==> src/rtl/round_robin_switch_allocator_pkg.sv <==
// Shared state encoding for the round-robin switch allocator.
package switch_alloc_pkg;

  localparam int STATE_WIDTH = 3;

  typedef enum logic [STATE_WIDTH-1:0] {
    ST_IDLE  = 3'd0,
    ST_REQ   = 3'd1,
    ST_GRANT = 3'd2,
    ST_HOLD  = 3'd3
  } alloc_state_e;

endpackage

==> src/rtl/round_robin_switch_allocator_arbiter.sv <==
// Combinational round-robin arbiter: one-hot grant to the first request at or
// above the pointer, wrapping to index 0.
module rr_arbiter #(
  parameter int unsigned N     = 5,
  parameter int unsigned PTR_W = 3
) (
  input  logic [N-1:0]     i_req,
  input  logic [PTR_W-1:0] i_ptr,
  output logic [N-1:0]     o_grant
);

  logic w_found;

  // Two ordered passes: indices >= pointer first, then the wrapped lower part.
  always_comb begin
    o_grant = '0;
    w_found = 1'b0;
    for (int unsigned j = 0; j < N; j++) begin
      if (!w_found && i_req[j] && (32'(i_ptr) <= j)) begin
        o_grant[j] = 1'b1;
        w_found    = 1'b1;
      end
    end
    for (int unsigned j = 0; j < N; j++) begin
      if (!w_found && i_req[j] && (j < 32'(i_ptr))) begin
        o_grant[j] = 1'b1;
        w_found    = 1'b1;
      end
    end
  end

endmodule

==> src/rtl/round_robin_switch_allocator.sv <==
// Per-input IDLE/REQ/GRANT/HOLD allocator with one round-robin arbiter per output.
// Optional forced release of long holds: define SWITCH_ALLOC_HOLD_TIMEOUT_EN.
module round_robin_switch_allocator
  import switch_alloc_pkg::*;
#(
  parameter int unsigned INPUTS        = 5,
  parameter int unsigned OUTPUTS       = 5,
  parameter int unsigned REQUEST_WIDTH = $clog2(OUTPUTS),
  parameter int unsigned SEL_WIDTH     = $clog2(INPUTS),
  parameter int unsigned HOLD_TIMEOUT  = 64
) (
  input  logic                         clk,
  input  logic                         rst,
  input  logic [INPUTS-1:0]            routeReserveRequestValid,
  input  logic [INPUTS*REQUEST_WIDTH-1:0] routeReserveRequest,
  input  logic [INPUTS-1:0]            routeRelieve,
  output logic [INPUTS-1:0]            routeReserveStatus,
  output logic [OUTPUTS*SEL_WIDTH-1:0] routeSelect,
  output logic [OUTPUTS-1:0]           outputBusy,
  output logic [INPUTS-1:0]            PortReserved,
  output logic [INPUTS-1:0]            holdTimeout
);

  alloc_state_e             r_state     [INPUTS];
  alloc_state_e             w_state_nxt [INPUTS];
  logic [REQUEST_WIDTH-1:0] r_dest      [INPUTS];
  logic [OUTPUTS-1:0]       r_busy;
  logic [SEL_WIDTH-1:0]     r_sel       [OUTPUTS];
  logic [SEL_WIDTH-1:0]     r_ptr       [OUTPUTS];
  logic [INPUTS-1:0]        w_req       [OUTPUTS];
  logic [INPUTS-1:0]        w_gnt       [OUTPUTS];
  logic [SEL_WIDTH-1:0]     w_win_idx   [OUTPUTS];
  logic [OUTPUTS-1:0]       w_out_gnt;
  logic [OUTPUTS-1:0]       w_clr;
  logic [INPUTS-1:0]        w_won;
  logic [INPUTS-1:0]        w_release;
  logic [INPUTS-1:0]        w_tmo;

  // Only still-valid REQ inputs compete, so a withdraw never races a grant.
  always_comb begin
    for (int unsigned o = 0; o < OUTPUTS; o++) begin
      w_req[o] = '0;
      for (int unsigned i = 0; i < INPUTS; i++) begin
        w_req[o][i] = !r_busy[o] && (r_state[i] == ST_REQ) &&
                      routeReserveRequestValid[i] && (32'(r_dest[i]) == o);
      end
    end
  end

  for (genvar o = 0; o < OUTPUTS; o++) begin : g_arb
    rr_arbiter #(
      .N     (INPUTS),
      .PTR_W (SEL_WIDTH)
    ) u_arb (
      .i_req   (w_req[o]),
      .i_ptr   (r_ptr[o]),
      .o_grant (w_gnt[o])
    );
  end

  always_comb begin
    w_won = '0;
    for (int unsigned o = 0; o < OUTPUTS; o++) begin
      w_win_idx[o] = '0;
      w_out_gnt[o] = |w_gnt[o];
      for (int unsigned i = 0; i < INPUTS; i++) begin
        if (w_gnt[o][i]) begin
          w_win_idx[o] = SEL_WIDTH'(i);
          w_won[i]     = 1'b1;
        end
      end
    end
  end

  always_comb begin
    w_release = '0;
    w_clr     = '0;
    for (int unsigned i = 0; i < INPUTS; i++) begin
      w_state_nxt[i] = r_state[i];
      case (r_state[i])
        ST_IDLE:  if (routeReserveRequestValid[i]) w_state_nxt[i] = ST_REQ;
        ST_REQ: begin
          if (!routeReserveRequestValid[i]) w_state_nxt[i] = ST_IDLE;
          else if (w_won[i])                w_state_nxt[i] = ST_GRANT;
        end
        ST_GRANT: w_state_nxt[i] = ST_HOLD;
        ST_HOLD: begin
          if (routeRelieve[i] || w_tmo[i]) begin
            w_state_nxt[i] = ST_IDLE;
            w_release[i]   = 1'b1;
          end
        end
        default:  w_state_nxt[i] = ST_IDLE;
      endcase
      for (int unsigned o = 0; o < OUTPUTS; o++) begin
        if (w_release[i] && (32'(r_dest[i]) == o)) w_clr[o] = 1'b1;
      end
    end
  end

  always_ff @(posedge clk) begin
    if (rst) begin
      for (int unsigned i = 0; i < INPUTS; i++) begin
        r_state[i] <= ST_IDLE;
        r_dest[i]  <= '0;
      end
      for (int unsigned o = 0; o < OUTPUTS; o++) begin
        r_sel[o] <= '0;
        r_ptr[o] <= '0;
      end
      r_busy <= '0;
    end else begin
      for (int unsigned i = 0; i < INPUTS; i++) begin
        r_state[i] <= w_state_nxt[i];
        if ((r_state[i] == ST_IDLE) && routeReserveRequestValid[i])
          r_dest[i] <= routeReserveRequest[i*REQUEST_WIDTH +: REQUEST_WIDTH];
      end
      for (int unsigned o = 0; o < OUTPUTS; o++) begin
        if (w_out_gnt[o]) begin
          r_sel[o] <= w_win_idx[o];
          r_ptr[o] <= (32'(w_win_idx[o]) == INPUTS - 1) ? '0 : w_win_idx[o] + 1'b1;
        end
      end
      r_busy <= (r_busy & ~w_clr) | w_out_gnt;
    end
  end

`ifdef SWITCH_ALLOC_HOLD_TIMEOUT_EN
  localparam int unsigned CNT_W = $clog2(HOLD_TIMEOUT + 1);

  logic [CNT_W-1:0]  r_hcnt [INPUTS];
  logic [INPUTS-1:0] r_tmo;

  always_comb begin
    for (int unsigned i = 0; i < INPUTS; i++) begin
      w_tmo[i] = (r_state[i] == ST_HOLD) && !routeRelieve[i] &&
                 (32'(r_hcnt[i]) == HOLD_TIMEOUT - 1);
    end
  end

  always_ff @(posedge clk) begin
    if (rst) begin
      for (int unsigned i = 0; i < INPUTS; i++) r_hcnt[i] <= '0;
      r_tmo <= '0;
    end else begin
      for (int unsigned i = 0; i < INPUTS; i++) begin
        if ((r_state[i] == ST_HOLD) && (w_state_nxt[i] == ST_HOLD))
          r_hcnt[i] <= r_hcnt[i] + 1'b1;
        else
          r_hcnt[i] <= '0;
      end
      r_tmo <= w_tmo;
    end
  end

  assign holdTimeout = r_tmo;
`else
  assign w_tmo       = '0;
  assign holdTimeout = '0;
`endif

  always_comb begin
    for (int unsigned i = 0; i < INPUTS; i++) begin
      routeReserveStatus[i] = (r_state[i] == ST_GRANT);
      PortReserved[i]       = (r_state[i] == ST_HOLD);
    end
    for (int unsigned o = 0; o < OUTPUTS; o++) begin
      routeSelect[o*SEL_WIDTH +: SEL_WIDTH] = r_sel[o];
    end
  end

  assign outputBusy = r_busy;

endmodule
==> config.mk <==
export PLATFORM = asap7
export DESIGN_NAME = round_robin_switch_allocator
export DESIGN_NICKNAME = d
export VERILOG_FILES = /design/src/rtl/round_robin_switch_allocator_pkg.sv /design/src/rtl/round_robin_switch_allocator_arbiter.sv /design/src/rtl/round_robin_switch_allocator.sv
export SDC_FILE = /design/constraint.sdc
export NUM_CORES = 1
export LEC_CHECK = 0
export ABC_AREA = 1
export BUFFER_PORTS_ARGS = -buffer_cell BUFx2_ASAP7_75t_R
export CORE_ASPECT_RATIO = 1.25
export CORE_MARGIN = 2.5
export CORE_UTILIZATION = 35
export CORNER = WC
export CTS_BUF_LIST = BUFx2_ASAP7_75t_R
export DETAILED_ROUTE_END_ITERATION = 8
export SETUP_SLACK_MARGIN = 30.0
export SLEW_MARGIN = 20
export SYNTH_ARGS = -nofsm -noshare
export SYNTH_HDL_FRONTEND = slang
export SYNTH_HIERARCHICAL = 1
export SYNTH_MINIMUM_KEEP_SIZE = 0
export SYNTH_SLANG_ARGS = --single-unit
==> constraint.sdc <==
# times in ps, capacitances in fF
create_clock -name clk -period 790 [get_ports clk]
set_clock_uncertainty 10 [all_clocks]
set_input_delay 79 -clock clk [delete_from_list [all_inputs] [get_ports clk]]
set_output_delay 79 -clock clk [all_outputs]
set_load 1 [all_outputs]
# Yosys cells after proc, flatten, opt, wreduce, memory -nomap -nowiden
# Memory sizes are Yosys's and may differ from the RTL's.
# Index checks and enable logic that the tools add are counted.
[classes]
n_addsub = 5
n_lt_le_gt_ge = 50
n_eq_ne = 40
muxes = 253
n_bitwise = 23
reduce_logical = 265
[op_table]
columns = ["cell", "count"]
rows = [
  ["$logic_and 1x1->1", 200],
  ["$mux 1", 188],
  ["$mux 3", 60],
  ["$eq 3x2->1 const B", 20],
  ["$pmux 3 s4", 5],
  ["$logic_not 1->1", 50],
  ["$eq 3x1->1 const B", 10],
  ["$eq 3x3->1 const B", 10],
  ["$le 3x1->1 const B", 10],
  ["$le 3x2->1 const B", 10],
  ["$logic_not 3->1", 10],
  ["$lt 1x3->1 const A", 10],
  ["$lt 2x3->1 const A", 10],
  ["$reduce_or 5->1", 5],
  ["$or 1x1->1", 20],
  ["$add 3x1->3 const B", 5],
  ["$le 3x3->1 const B", 5],
  ["$lt 3x3->1 const A", 5],
  ["$and 5x5->5", 1],
  ["$not 5->5", 1],
  ["$or 5x5->5", 1],
]
[word_totals]
regBits = 5
mem_bits_rw = 60
inputBits = 27
out_inout_bits = 35
n_memories = 4
[memory_table]
columns = ["memory", "depth", "word_bits", "rd", "rd_ports_with_merged_regs", "write_ports", "line", "rtl"]
rows = [
  ["r_dest", 5, 3, 5, 0, 5, "round_robin_switch_allocator.sv:26", "logic [REQUEST_WIDTH-1:0] r_dest [INPUTS];"],
  ["r_ptr", 5, 3, 5, 0, 5, "round_robin_switch_allocator.sv:29", "logic [SEL_WIDTH-1:0] r_ptr [OUTPUTS];"],
  ["r_sel", 5, 3, 5, 0, 5, "round_robin_switch_allocator.sv:28", "logic [SEL_WIDTH-1:0] r_sel [OUTPUTS];"],
  ["r_state", 5, 3, 5, 0, 5, "round_robin_switch_allocator.sv:24", "alloc_state_e r_state [INPUTS];"],
]

# Depth between registers and ports, before layout
# Gate-level depths: netlist (run 1).
# An unclocked memory read counts as a cell.
[logic_depth]
ltp_word = 52
depth_mapped = 17
mapped_depth_nobuf = 16

# Cells and area by module
# Netlist (run 1), hierarchy kept.
[modules_own_cells]
columns = ["module", "instances", "cells_per_inst", "area_per_inst_um2", "seq_area_each_um2"]
rows = [
  ["round_robin_switch_allocator", 1, 476, 55.302, 17.496],
  ["rr_arbiter (g_arb[0].u_arb ...)", 4, 32, 3.499, 0.000],
  ["rr_arbiter (g_arb[3].u_arb)", 1, 33, 3.966, 0.000],
]

# Worst setup path before layout (run 1)
# Ideal clock, no wire load.
[synth_path]
kind = "register to register"
from = "memory r_state[0][4] (netlist bit)"
to = "memory r_sel[0][11] (netlist bit)"
t_arrival_ps = 651.4
required_time_ps = 750.1
path_slack_ps = 98.7
stages_incl_launch_ff = 17
period_less_slack_ps = 691.3
cell_sequence = "DFFHQNx1 -> NAND2x1 -> NOR2x1 -> AND5x1 -> INVx2 -> OAI21x1 -> NAND2x2 -> NAND3x2 -> NOR3x2 -> NAND2x1 -> OAI22x1 -> NOR2x2 -> NAND2x2 -> OAI21x1 -> NAND2x2 -> NOR2x2 -> OAI21x1"
[synth_lines]
columns = ["item", "line"]
rows = [
  ["from (decl)", "round_robin_switch_allocator.sv:24"],
  ["to (decl)", "round_robin_switch_allocator.sv:28"],
]

==> results of run 1 <==
metal layers:
layer / wire length (um) / vias to the layer above / global-route usage
M7: 0 / - / 0
M6: 0 / 0 / 0
M5: 63 / 0 / 0.0185
M4: 138 / 53 / 0.0181
M3: 955 / 254 / 0.125
M2: 647 / 3045 / 0.112
M1: - / 2250 / -
path summary, 6_finish.rpt:
path / from / end / slack (ps)
worst max-delay path: r_dest[0][2] / r_sel[0][10] / 64
worst min register to register: r_ptr[0][10] / r_ptr[0][10] / 89
worst max register to register: r_dest[0][2] / r_sel[0][10] / 64
worst min-delay path: routeRelieve[1] / r_state[0][4] / 8
registers in the layout, summed over array words and instances (netlist names):
register,cells
r_state,10
outputBusy,5
r_dest,15
r_sel,15
r_ptr,15
area by class of cell:
type,instances,area (um2),share of cell area
clock inverters,5,0.350,0.00423
repair buffers,80,5.83,0.0706
flip-flops and latches,60,17.5,0.212
tie cells,5,0.219,0.00265
multi-input cells,433,48.5,0.587
well taps,118,3.44,0.0416
clock buffers,11,0.802,0.00970
inverters,128,6.02,0.0729
synthesized netlist by cell type:
cell / n
BUFx12f: 1
NOR3x2: 5
OR3x1: 31
NAND2x1: 49
AOI22x1: 3
INVx4: 4
OA211x2: 1
BUFx2: 11
NOR2x1: 70
NAND3x2: 10
NAND3x1: 15
NOR2x2: 7
OAI21x1: 51
OAI22x1: 5
AO21x1: 27
INVx2: 12
AND2x6: 1
BUFx3: 1
AND5x1: 20
BUFx6f: 2
OA21x2: 20
AO22x1: 15
INVx6: 1
INVx1: 111
OR2x2: 1
AND2x2: 23
DFFHQNx1: 60
OR4x1: 4
OR5x1: 3
AOI211x1: 1
NAND2x2: 17
TIELOx1: 1
AND3x1: 26
AOI21x1: 24
NOR3x1: 4
cell families (layout without fill, tap and decap cells):
kind of cell,Yosys count,count (layout),share of synthesized area
buffers and inverters,143,224,0.102
AOI/OAI and AO/OA,147,147,0.226
and+or+nand+nor,286,286,0.432
DFF,60,60,0.239
other,1,5,0.000597
power by group through the flow:
stage	Combinational (mW)	Clock (mW)	Sequential, mW
2_1_floorplan	0.0664	0	0.0900
3_3_place_gp	0.0775	0	0.0911
3_5_place_dp	0.0783	0	0.0912
4_1_cts	0.0795	0.0404	0.0881
5_1_grt	0.0842	0.0428	0.0885
6_report	0.0797	0.0400	0.0882
metrics by stage:
step	cell area, um2	power (mW)	setup slack [ps]	util	instances
floorplan	73.4	0.156	98.7	-	641
global placement	79.9	0.169	63.7	0.390	805
detailed placement	79.9	0.169	40.1	0.390	805
CTS	82.1	0.208	34.1	0.401	836
global route	82.7	0.216	30.4	0.404	840
finish	82.7	0.208	63.8	0.404	840
repair_timing:
item,in CTS,in global routing
hold endpoints to repair,15,1
gates resized for setup,0,2
endpoints found under the setup margin,0,29
setup buffers,0,3
hold buffers,15,1
worst register-to-register path, stage delays in order, from the launching register on:
cell and delay (ps):
DFFHQNx1 108, INVx1 35, AND3x1 52, AND3x1 77, INVx2 26, OAI21x1 29
NAND2x2 26, NAND3x2 33, NOR3x2 35, NAND3x2 31, AOI21x1 42, NOR2x2 30
AND3x1 55, NOR2x2 42, OAI21x1 68, OAI21x1 26
==> reports/results.tsv, run 1 <==
metric	value	unit
status	complete, no violations	
synth.top_cell.area_share	0.239	
syn-cell-area	73.3	um2
vias	5602	
drive_above_1_share	0.277	
die_area	380	um2
tightest_slew	160	ps
io_pins	62	
combPwrFrac	0.383	
grt_pass1_vias	5258	
synth_cell_types	35	
via_per_inst	6.67	
yosysWarnings	41	
critPathTopFamily	simple AND/OR/NAND/NOR gates	
synthTopCellsByArea	DFFHQNx1, NOR2x1, OAI21x1, INVx1, NAND2x1	
crit_chain	INVx1 -> AND3x1 -> AND3x1 -> INVx2 -> OAI21x1 -> NAND2x2 -> NAND3x2 -> NOR3x2 -> NAND3x2 -> AOI21x1 -> NOR2x2 -> AND3x1 -> NOR2x2 -> OAI21x1 -> OAI21x1	
synth_top_area_cell	DFFHQNx1	
die_h	21.2	um
ir_drop	0.645	mV
power_frac_clock	0.192	
cpPeakStageDelay	108	ps
drcViolationCount	0	
rows	59	
cp.arrival	811	ps
crit_slowest_cell	DFFHQNx1	
critical_path_buf_inv_count	2	
cp.depth	15	
ctsHtreeMaxLevel	3	
drt_iter0_drc	68	
io_buffers	56	
dr.pass1.iters	4	
slew_violations	0	
fillCellCount	1023	
grt_usage	0.0568	
post-dp-hpwl	1540	um
ys_seq_area_frac	0.239	
avgSynthCellArea	0.115	um2
critPathMaxFanout	6	
power.density	2510	nW/um2
intPower	0.123	mW
grt_max_degree	21	
cts_max_path_buffers	2	
slew-limit-headroom	0.500	
core_area	205	um2
gr-total-overflow	0	
cts_tree	built	
p_switching	0.0833	mW
clk_latency	100	ps
routed_wl	1800	um
path_class	register to register	
max_freq	1380	MHz
fin_nets	744	
period_share	0.919	
tns	0	ps
ant_nets	0	
p_sw_frac	0.401	
grt_pass1_wl	2750	um
layout_common_cells	INVx1, BUFx2, NOR2x1	
hold_slack	8.20	ps
clk_pin_slew	52	ps
cts_sinks	60	
critPathLaunchType	register	
min_period	726	ps
root_buffer	BUFx2	
max-cap-violations	0	
hold_viol	0	
antenna_cells	0	
cp-end-kind	register	
cp_data_required_time	875	ps
hold_path_depth	3	
layout.cells.most_common	INVx1	
hold_path.class	input port to register	
power.leakage	1060	nW
rsz0062_at_grt	no	
syn2layout_area_growth	12.8	%
routedWlPerCell	2.15	um
gp_congestion	0.580	
synthCells	637	
die_width	17.9	um
yosys_register_bits	60	
r2r_cells	15	
initial_utilization	0.358	
cts_buffers	9	
finalSetupViolCount	0	
seqPwrFrac	0.424	
(Power assumes the default switching activity.)
==> run 2, diff against run 1 <==
--- a/config.mk
+++ b/config.mk
@@ -17,6 +17,4 @@
 export SLEW_MARGIN = 20
 export SYNTH_ARGS = -nofsm -noshare
 export SYNTH_HDL_FRONTEND = slang
-export SYNTH_HIERARCHICAL = 1
-export SYNTH_MINIMUM_KEEP_SIZE = 0
 export SYNTH_SLANG_ARGS = --single-unit
==> reports/results.tsv, run 2 <==
metric	value	unit
critical_path_buf_inv_count	1	
max-cap-violations	0	
holdPathEnd	r_dest[0][5]	
grt_pass1_vias	5168	
status	complete, no violations	
r2r-end	r_sel[0][4]	
dr.pass1.iters	4	
post_dp_cell_area	79.4	um2
post-dp-hpwl	1550	um
tns	0	ps
hold_viol	0	
drive_above_1_share	0.290	
seqPwrFrac	0.413	
cp.arrival	800	ps
cts_tree	built	
yosys_register_bits	60	
gp_congestion	0.582	
synth_ff_type	DFFHQNx1	
timing.rr.start	r_state[0][1]	
reg_top3	r_dest: 15 flops, r_ptr: 15 flops, r_sel: 15 flops	
regArea	17.5	um2
combPwrFrac	0.379	
io_pins	62	
total_power	0.213	mW
synth_common_cells	INVx1, NAND2x1, DFFHQNx1	
ff2ff_setup_slack	57	ps
cpPeakStageDelay	117	ps
pre_cts_slack	62.5	ps
cts_buffers	9	
worstHoldStart	routeReserveRequest[5]	
ant_nets	0	
crit_slowest_cell	DFFHQNx1	
grt_pass1_wl	2790	um
avgSynthCellArea	0.114	um2
rows	59	
critPathTopFamily	simple AND/OR/NAND/NOR gates	
initial_utilization	0.356	
syn-cell-area	73.0	um2
cts_max_path_buffers	2	
drt_iter0_drc	107	
routedWlPerCell	2.15	um
slew-limit-headroom	0.353	
synthArstFlopShare	0	
tightest_slew	207	ps
die_width	17.9	um
hold_slack	12.5	ps
synth_cell_types	39	
r2r_cells	15	
synth.most_common_cell	INVx1	
cp-end-kind	register	
min_period	733	ps
final_util	0.406	
path_class	register to register	
grt_max_degree	22	
rsz0062_at_grt	no	
antenna_cells	0	
critPathLaunchType	register	
gr-total-overflow	0	
dp_cells	808	
cts_sinks	60	
stdcell_count	853	
die_h	21.1	um
crit_chain	NAND2x2 -> NOR2x2 -> AND3x2 -> NAND2x1 -> NAND2x1 -> NOR2x1 -> AND3x2 -> AND4x2 -> AOI21x1 -> NAND2x2 -> NOR2x2 -> NOR2x2 -> NOR2x2 -> BUFx6f -> OAI21x1	
ir_drop	0.638	mV
die_area	379	um2
yosysWarnings	2	
slew_violations	0	
synthTopCellsByArea	DFFHQNx1, OAI21x1, NAND2x1, INVx1, AND2x2	
synth.top_cell.area_share	0.240	
p_switching	0.0867	mW
path_common_cell	NOR2x2	
intPower	0.125	mW
power_frac_clock	0.208	
finalSetupViolCount	0	
hold_path.class	input port to register	
synth_top_area_cell	DFFHQNx1	
layout_common_cells	INVx1, BUFx2, NAND2x1	
layout.cells.most_common	INVx1	
via_per_inst	6.59	
routed_wl	1840	um
cp_data_required_time	857	ps
critPathMaxFanout	8	
ys_seq_area_frac	0.240	
period_share	0.927	
fin_nets	757	
drcViolationCount	0	
vias	5620	
synthCells	642	
clk_pin_slew	62	ps
syn2layout_area_growth	14.0	%
power.leakage	1070	nW
fillCellCount	1058	
grt_usage	0.0583	
max_freq	1360	MHz
io_buffers	56	
core_area	205	um2
hold_path_depth	3	
stdcell_area	83.2	um2
p_sw_frac	0.407	
ctsHtreeMaxLevel	3	
multi_input_area	48.7	um2
power.density	2560	nW/um2
fin_ws	57.3	ps
clk_latency	106	ps
root_buffer	BUFx2	
==> run 2: cell count changes after synthesis, sizes merged, moves of 13 or more <==
cell and change:
OR3 -16, NOR2 -21, AO21 -13, NOR3 +13, AND3 +17, AND2 +25
AND5 -18
==> run 2: cells by family (layout without fill, tap and decap cells) <==
group                  after synthesis  count (layout)  synth area share
flip-flops                          60              60             0.240
buffers and inverters              135             224            0.0941
other                                1               5          0.000600
AO/OA/AOI/OAI                      144             144             0.233
AND/OR/NAND/NOR                    302             302             0.432
==> run 2: worst max path at each step <==
stage / startpoint / endpoint / slack [ps] / cells after the start
finish: r_state[0][1] / r_sel[0][4] / 57 / 15
global route: r_state[0][1] / r_sel[0][4] / 32 / 15
CTS: r_dest[0][5] / r_sel[0][4] / 42 / 16
detailed placement: r_dest[0][5] / r_sel[0][4] / 63 / 16
global placement: r_dest[0][5] / r_sel[0][8] / 66 / 16
floorplan: r_state[0][4] / r_sel[0][13] / 112 / 15
==> run 2: area by class of cell <==
type	instances	share of cell area
Tap cell	118	0.0414
Tie cell	5	0.00263
Inverter	119	0.0642
Timing Repair Buffer	89	0.0799
Clock inverter	7	0.00771
Sequential cell	60	0.210
Multi-Input combinational cell	446	0.586
Clock buffer	9	0.00789
==> run 2: metal layers <==
metal | global-route usage | wire length [um]
M6 | 0 | 1
M3 | 0.130 | 983
M7 | 0 | 0
M5 | 0.0175 | 68
M4 | 0.0198 | 138
M2 | 0.113 | 646
==> run 2: timing repair <==
action                                 4_1_cts  5_1_grt
resized for setup                            0        2
endpoints found under the hold margin       15        8
setup buffers                                0        6
hold buffers                                15        8
setup endpoints to repair                    0       15
==> run 2: power groups by stage <==
stage / Combinational, mW / Sequential, mW / Clock, mW
4_1_cts: 0.0778 / 0.0882 / 0.0453
3_5_place_dp: 0.0766 / 0.0912 / 0
2_1_floorplan: 0.0665 / 0.0899 / 0
6_report: 0.0808 / 0.0880 / 0.0444
5_1_grt: 0.0852 / 0.0885 / 0.0480
3_3_place_gp: 0.0767 / 0.0913 / 0
==> run 2: worst register-to-register path: cells and delay by family, from the launching register on <==
family                 cells  stage delay (ps)
AOI/OAI and AO/OA          2               57
buffers and inverters      1               41
DFF                        1              117
and+or+nand+nor           12              483
